==> src/rtl/pa_clic_int_sel.sv <==
// pa_clic_int_sel: downstream stage of the CLIC arbiter.
//
// Registers the arbitration winner, filters it against the level threshold
// and presents a stable request to the core with a valid/ack handshake.
// After the core acknowledges, it issues a one-cycle claim pulse back to the
// interrupt kids so that edge-triggered pending bits clear.
//
// Ports:
//   clic_clk              block clock
//   cpurst_b              synchronous active-low reset
//   arb_ctrl_int_req_raw  any interrupt requesting
//   arb_ctrl_int_id/il/hv/mode  arbitration winner attributes
//   ctrl_int_th           level threshold (max of mintthresh / current mil)
//   cpu_clic_int_ack      core accepts the presented interrupt
//   clic_cpu_int_vld/id/il/hv/mode  request presented to the core
//   clic_kid_claim_vld/id one-cycle claim pulse and claimed id
//
// Optional build macro:
//   CLIC_PREEMPT_UPDATE_EN  when defined, a qualified winner with a different
//                           id and strictly higher level replaces the pending
//                           request in place without dropping vld.

module pa_clic_int_sel #(
    parameter int unsigned ID_WIDTH = 12,
    parameter int unsigned IL_WIDTH = 8
) (
    input  logic                clic_clk,
    input  logic                cpurst_b,
    input  logic                arb_ctrl_int_req_raw,
    input  logic [ID_WIDTH-1:0] arb_ctrl_int_id,
    input  logic [IL_WIDTH-1:0] arb_ctrl_int_il,
    input  logic                arb_ctrl_int_hv,
    input  logic                arb_ctrl_int_mode,
    input  logic [IL_WIDTH-1:0] ctrl_int_th,
    input  logic                cpu_clic_int_ack,
    output logic                clic_cpu_int_vld,
    output logic [ID_WIDTH-1:0] clic_cpu_int_id,
    output logic [IL_WIDTH-1:0] clic_cpu_int_il,
    output logic                clic_cpu_int_hv,
    output logic                clic_cpu_int_mode,
    output logic                clic_kid_claim_vld,
    output logic [ID_WIDTH-1:0] clic_kid_claim_id
);

    typedef enum logic [1:0] {StIdle, StPend, StClaim} state_e;

    state_e                state_q, state_d;
    logic                  vld_q, vld_d;
    logic [ID_WIDTH-1:0]   id_q, id_d;
    logic [IL_WIDTH-1:0]   il_q, il_d;
    logic                  hv_q, hv_d;
    logic                  mode_q, mode_d;
    logic                  claim_vld_q, claim_vld_d;
    logic [ID_WIDTH-1:0]   claim_id_q, claim_id_d;

    logic qual;
    logic id_diff;

    // A level equal to the threshold does not qualify.
    assign qual    = arb_ctrl_int_req_raw & (arb_ctrl_int_il > ctrl_int_th);
    assign id_diff = (arb_ctrl_int_id != id_q);

    always_comb begin
        state_d     = state_q;
        vld_d       = 1'b0;
        id_d        = id_q;
        il_d        = il_q;
        hv_d        = hv_q;
        mode_d      = mode_q;
        claim_vld_d = 1'b0;
        claim_id_d  = claim_id_q;

        unique case (state_q)
            StIdle: begin
                if (qual) begin
                    state_d = StPend;
                    vld_d   = 1'b1;
                    id_d    = arb_ctrl_int_id;
                    il_d    = arb_ctrl_int_il;
                    hv_d    = arb_ctrl_int_hv;
                    mode_d  = arb_ctrl_int_mode;
                end
            end
            StPend: begin
                vld_d = 1'b1;
                if (cpu_clic_int_ack) begin
                    // Honoured even if the request dropped in the same cycle.
                    state_d     = StClaim;
                    vld_d       = 1'b0;
                    claim_vld_d = 1'b1;
                    claim_id_d  = id_q;
                end else if (!qual) begin
                    state_d = StIdle;
                    vld_d   = 1'b0;
                end else if (id_diff) begin
                    if (arb_ctrl_int_il < il_q) begin
                        // A lower winner means the held source went away.
                        state_d = StIdle;
                        vld_d   = 1'b0;
                    end else if (arb_ctrl_int_il > il_q) begin
`ifdef CLIC_PREEMPT_UPDATE_EN
                        id_d   = arb_ctrl_int_id;
                        il_d   = arb_ctrl_int_il;
                        hv_d   = arb_ctrl_int_hv;
                        mode_d = arb_ctrl_int_mode;
`else
                        // Keep the held request until ack or withdraw.
                        state_d = StPend;
`endif
                    end
                end else begin
                    hv_d   = arb_ctrl_int_hv;
                    mode_d = arb_ctrl_int_mode;
                end
            end
            StClaim: begin
                state_d = StIdle;
            end
            default: begin
                state_d = StIdle;
            end
        endcase
    end

    always_ff @(posedge clic_clk) begin
        if (!cpurst_b) begin
            state_q     <= StIdle;
            vld_q       <= 1'b0;
            id_q        <= '0;
            il_q        <= '0;
            hv_q        <= 1'b0;
            mode_q      <= 1'b0;
            claim_vld_q <= 1'b0;
            claim_id_q  <= '0;
        end else begin
            state_q     <= state_d;
            vld_q       <= vld_d;
            id_q        <= id_d;
            il_q        <= il_d;
            hv_q        <= hv_d;
            mode_q      <= mode_d;
            claim_vld_q <= claim_vld_d;
            claim_id_q  <= claim_id_d;
        end
    end

    assign clic_cpu_int_vld   = vld_q;
    assign clic_cpu_int_id    = id_q;
    assign clic_cpu_int_il    = il_q;
    assign clic_cpu_int_hv    = hv_q;
    assign clic_cpu_int_mode  = mode_q;
    assign clic_kid_claim_vld = claim_vld_q;
    assign clic_kid_claim_id  = claim_id_q;

endmodule

==> config.mk <==
export PLATFORM = asap7
export DESIGN_NAME = pa_clic_int_sel
export DESIGN_NICKNAME = d
export VERILOG_FILES = /design/src/rtl/pa_clic_int_sel.sv
export SDC_FILE = /design/constraint.sdc
export NUM_CORES = 1
export LEC_CHECK = 0
export BUFFER_PORTS_ARGS = -buffer_cell BUFx2_ASAP7_75t_R
export CORE_UTILIZATION = 40
export CORNER = WC
export CTS_CLUSTER_DIAMETER = 25
export CTS_CLUSTER_SIZE = 10
export DETAILED_ROUTE_END_ITERATION = 8
export REMOVE_ABC_BUFFERS = 1
export SYNTH_ARGS = -nofsm -noshare
export SYNTH_HDL_FRONTEND = slang
export SYNTH_SLANG_ARGS = --single-unit
==> constraint.sdc <==
# times in ps, capacitances in fF
create_clock -name clic_clk -period 580 [get_ports clic_clk]
set_input_delay 87 -clock clic_clk [delete_from_list [all_inputs] [get_ports clic_clk]]
set_output_delay 87 -clock clic_clk [all_outputs]
set_load 2 [all_outputs]
==> impl_metrics.tcl <==
set metrics [dict create \
    routabilityCongestion 0.5323 \
    power_density_mw_per_mm2 3899 \
    drc 0 \
    drv_cap 0 \
    hpwl_um 422.4 \
    clk_latency_ps 80 \
    grt_pass1_vias 2136 \
    required_ps 639 \
    sequentialPowerShare_pct 50.5 \
    worstSetupStartpointType "flip-flop" \
    vdd_ir_drop_max_mv 0.8919 \
    vias 2134 \
    cts_tree "done" \
    layout_common_cells "BUFx2 (75), INVx1 (46), OA211x2 (38), DFFHQNx1 (38), NAND2x1 (37)" \
    syn-instance-count 265 \
    final_common_cell "BUFx2" \
    worstSetupStartpoint "clic_cpu_int_id[1]" \
    grt_first_pass_wirelength_um 919 \
    slew_headroom_pct 46.27 \
    syn_avg_cell_area_um2 0.1275 \
    globalRouteOverflowTotal 0 \
    fp-row-count 33 \
    path_clk_slew_ps 60 \
    cts_root_buffer "BUFx2" \
    async_flop_share_pct 0 \
    ys_ff_latch 38 \
    worstPathArrival_ps 516 \
    crit_type "reg -> reg" \
    finalHoldViolations 0 \
    clock_sinks 38 \
    placed_cells 357 \
    port_buffers 69 \
    status "completed" \
    num-nets-final 332 \
    rsz0062_at_grt "false" \
    die_w_um 11.19 \
    track_usage_pct 5.757 \
    clock_path_buffers 2 \
    yosysWarnings 1 \
    p_int_mw 0.09992 \
    drive_above_1_share_pct 51.17 \
    fin_crit_sh_pct 78.93 \
    firstDrtPassIters 2 \
    dp_slack_ps 85.61 \
    insertedDiodeCount 0 \
    cts_resized 0 \
    holdWs_ps 47.72 \
    report.final.setup_viol 0 \
    cts_inserted_buffers 5 \
    r2r-start "clic_cpu_int_id[1]" \
    seq_area_um2 11.08 \
    viasPerCell 5.847 \
    p_leak_nw 430.4 \
    fmax_mhz 2184 \
    fill_cells 444 \
    wl_per_cell_um 1.545 \
    worst_slack_ps 122.2 \
    postCtsSetupBuffers 0 \
    die_area_um2 125.2 \
    ctsHoldBuffers 0 \
    combPwrFrac_pct 27.4 \
    fin_util_pct 45.06 \
    finalClockSkew_ps 7.701 \
    routed_wl_um 564 \
    p_sw_share_pct 29.76 \
    ys.flop_type "DFFHQNx1" \
    initial_core_util_pct 41.55 \
    cp_max_fo 4 \
    die_y_um 11.19 \
    yosysUniqueCellTypes 31 \
    area_growth_pct 8.459 \
    slew_violations 0 \
    fin_tns_setup_ps 0 \
    power.switching_mw 0.04251 \
    multiInputGateArea_um2 15.78 \
    h-tree-depth 2 \
    holdCritStartpoint "cpu_clic_int_ack" \
    grt_start_max_net_pins 41 \
    post_synth_instance_area_um2 33.78 \
    r2r_setup_slack_ps 122 \
    drtAntennaViolNets 0 \
    instances_no_fill 365 \
    crit_path_end_kind "flip-flop" \
    core-area_um2 81.31 \
    hp-class "in -> reg" \
    tightest_slew_ps 171.9 \
    fin_crit_ps 457.8 \
    seq_area_frac_synth_pct 32.80 \
    power_frac_clock_pct 22.1 \
    ios 70 \
    drtIter0Drc 60 \
]
==> cell usage after synthesis, types with 2 or more instances <==
cell type	instances	area (um^2)
OA211x2	38	4.432
XOR2x2	3	0.4811
NOR2x1	2	0.1750
OR2x2	2	0.1750
AO22x1	2	0.2624
AND2x2	4	0.3499
DFFHQNx1	38	11.08
OR4x1	3	0.3062
BUFx6f	22	3.208
MAJx2	2	0.2624
XNOR2x2	17	2.726
OA21x2	4	0.4082
NAND2x1	37	3.237
BUFx3	2	0.1750
AO21x1	5	0.4374
BUFx2	21	1.531
OR3x1	2	0.1750
XNOR2x1	2	0.3499
INVx1	46	2.012
AND5x1	2	0.2333
==> logic make-up after synthesis <==
logic type / after synthesis / synth area share, %
buf+inv: 91 / 20.50
simple gates: 58 / 16.57
compound gates: 54 / 18.82
flops: 38 / 32.80
xor+xnor: 22 / 10.53
fa+ha+maj: 2 / 0.7769
==> layout make-up <==
cell class	instances	share of cell area [%]
clock inverters	2	0.3979
flip-flops and latches	38	30.24
clock buffers	6	1.313
inverters	46	5.491
multi-input cells	136	43.06
well taps	66	5.253
repair buffers	71	14.25
==> routing by layer <==
layer / vias up / GRT usage [%] / wire length, um
M1: 890 / - / -
M2: 1086 / 11.72 / 224
M3: 117 / 10.60 / 239
M4: 41 / 2.857 / 58
M5: 0 / 3.270 / 42
M6: 0 / 0 / 0
M7: - / 0 / 0
==> stage by stage <==
step	total power [mW]	area, um^2
floorplan	0.1022	28.87
global placement	0.1139	36.01
detailed placement	0.1142	36.01
CTS	0.1444	36.64
global route	0.1483	36.64
finish	0.1429	36.64
==> flip-flops by register name (all words and copies together), names as in the netlist <==
signal              count
clic_cpu_int_hv         1
clic_cpu_int_id        12
clic_cpu_int_il         8
clic_cpu_int_mode       1
clic_cpu_int_vld        1
clic_kid_claim_id      12
clic_kid_claim_vld      1
state_q                 2
==> power groups by stage <==
stage | combinational (mW) | clock, mW | sequential, mW
after floorplan | 0.0280 | 0 | 0.0742
after global placement | 0.0391 | 0 | 0.0748
after detailed placement | 0.0394 | 0 | 0.0747
after CTS | 0.0396 | 0.0326 | 0.0722
after global routing | 0.0415 | 0.0342 | 0.0726
final | 0.0392 | 0.0316 | 0.0721
==> critical path, cell delays in order, from the launching register on <==
cell and delay, ps:
DFFHQNx1 112, XNOR2x2 65, OR4x1 59, OR3x1 53
OA21x2 42, NOR3x1 31, AO21x1 34, OA211x2 38
==> final timing paths <==
| path | endpoint | depth (start not counted) |
|---|---|---|
| hold reg to reg | clic_kid_claim_id[7] | 2 |
| hold / removal | state_q[0] | 3 |
| setup reg to reg | clic_cpu_int_mode | 7 |
| setup / recovery | clic_cpu_int_mode | 7 |
Power figures use the tool's default switching activity.
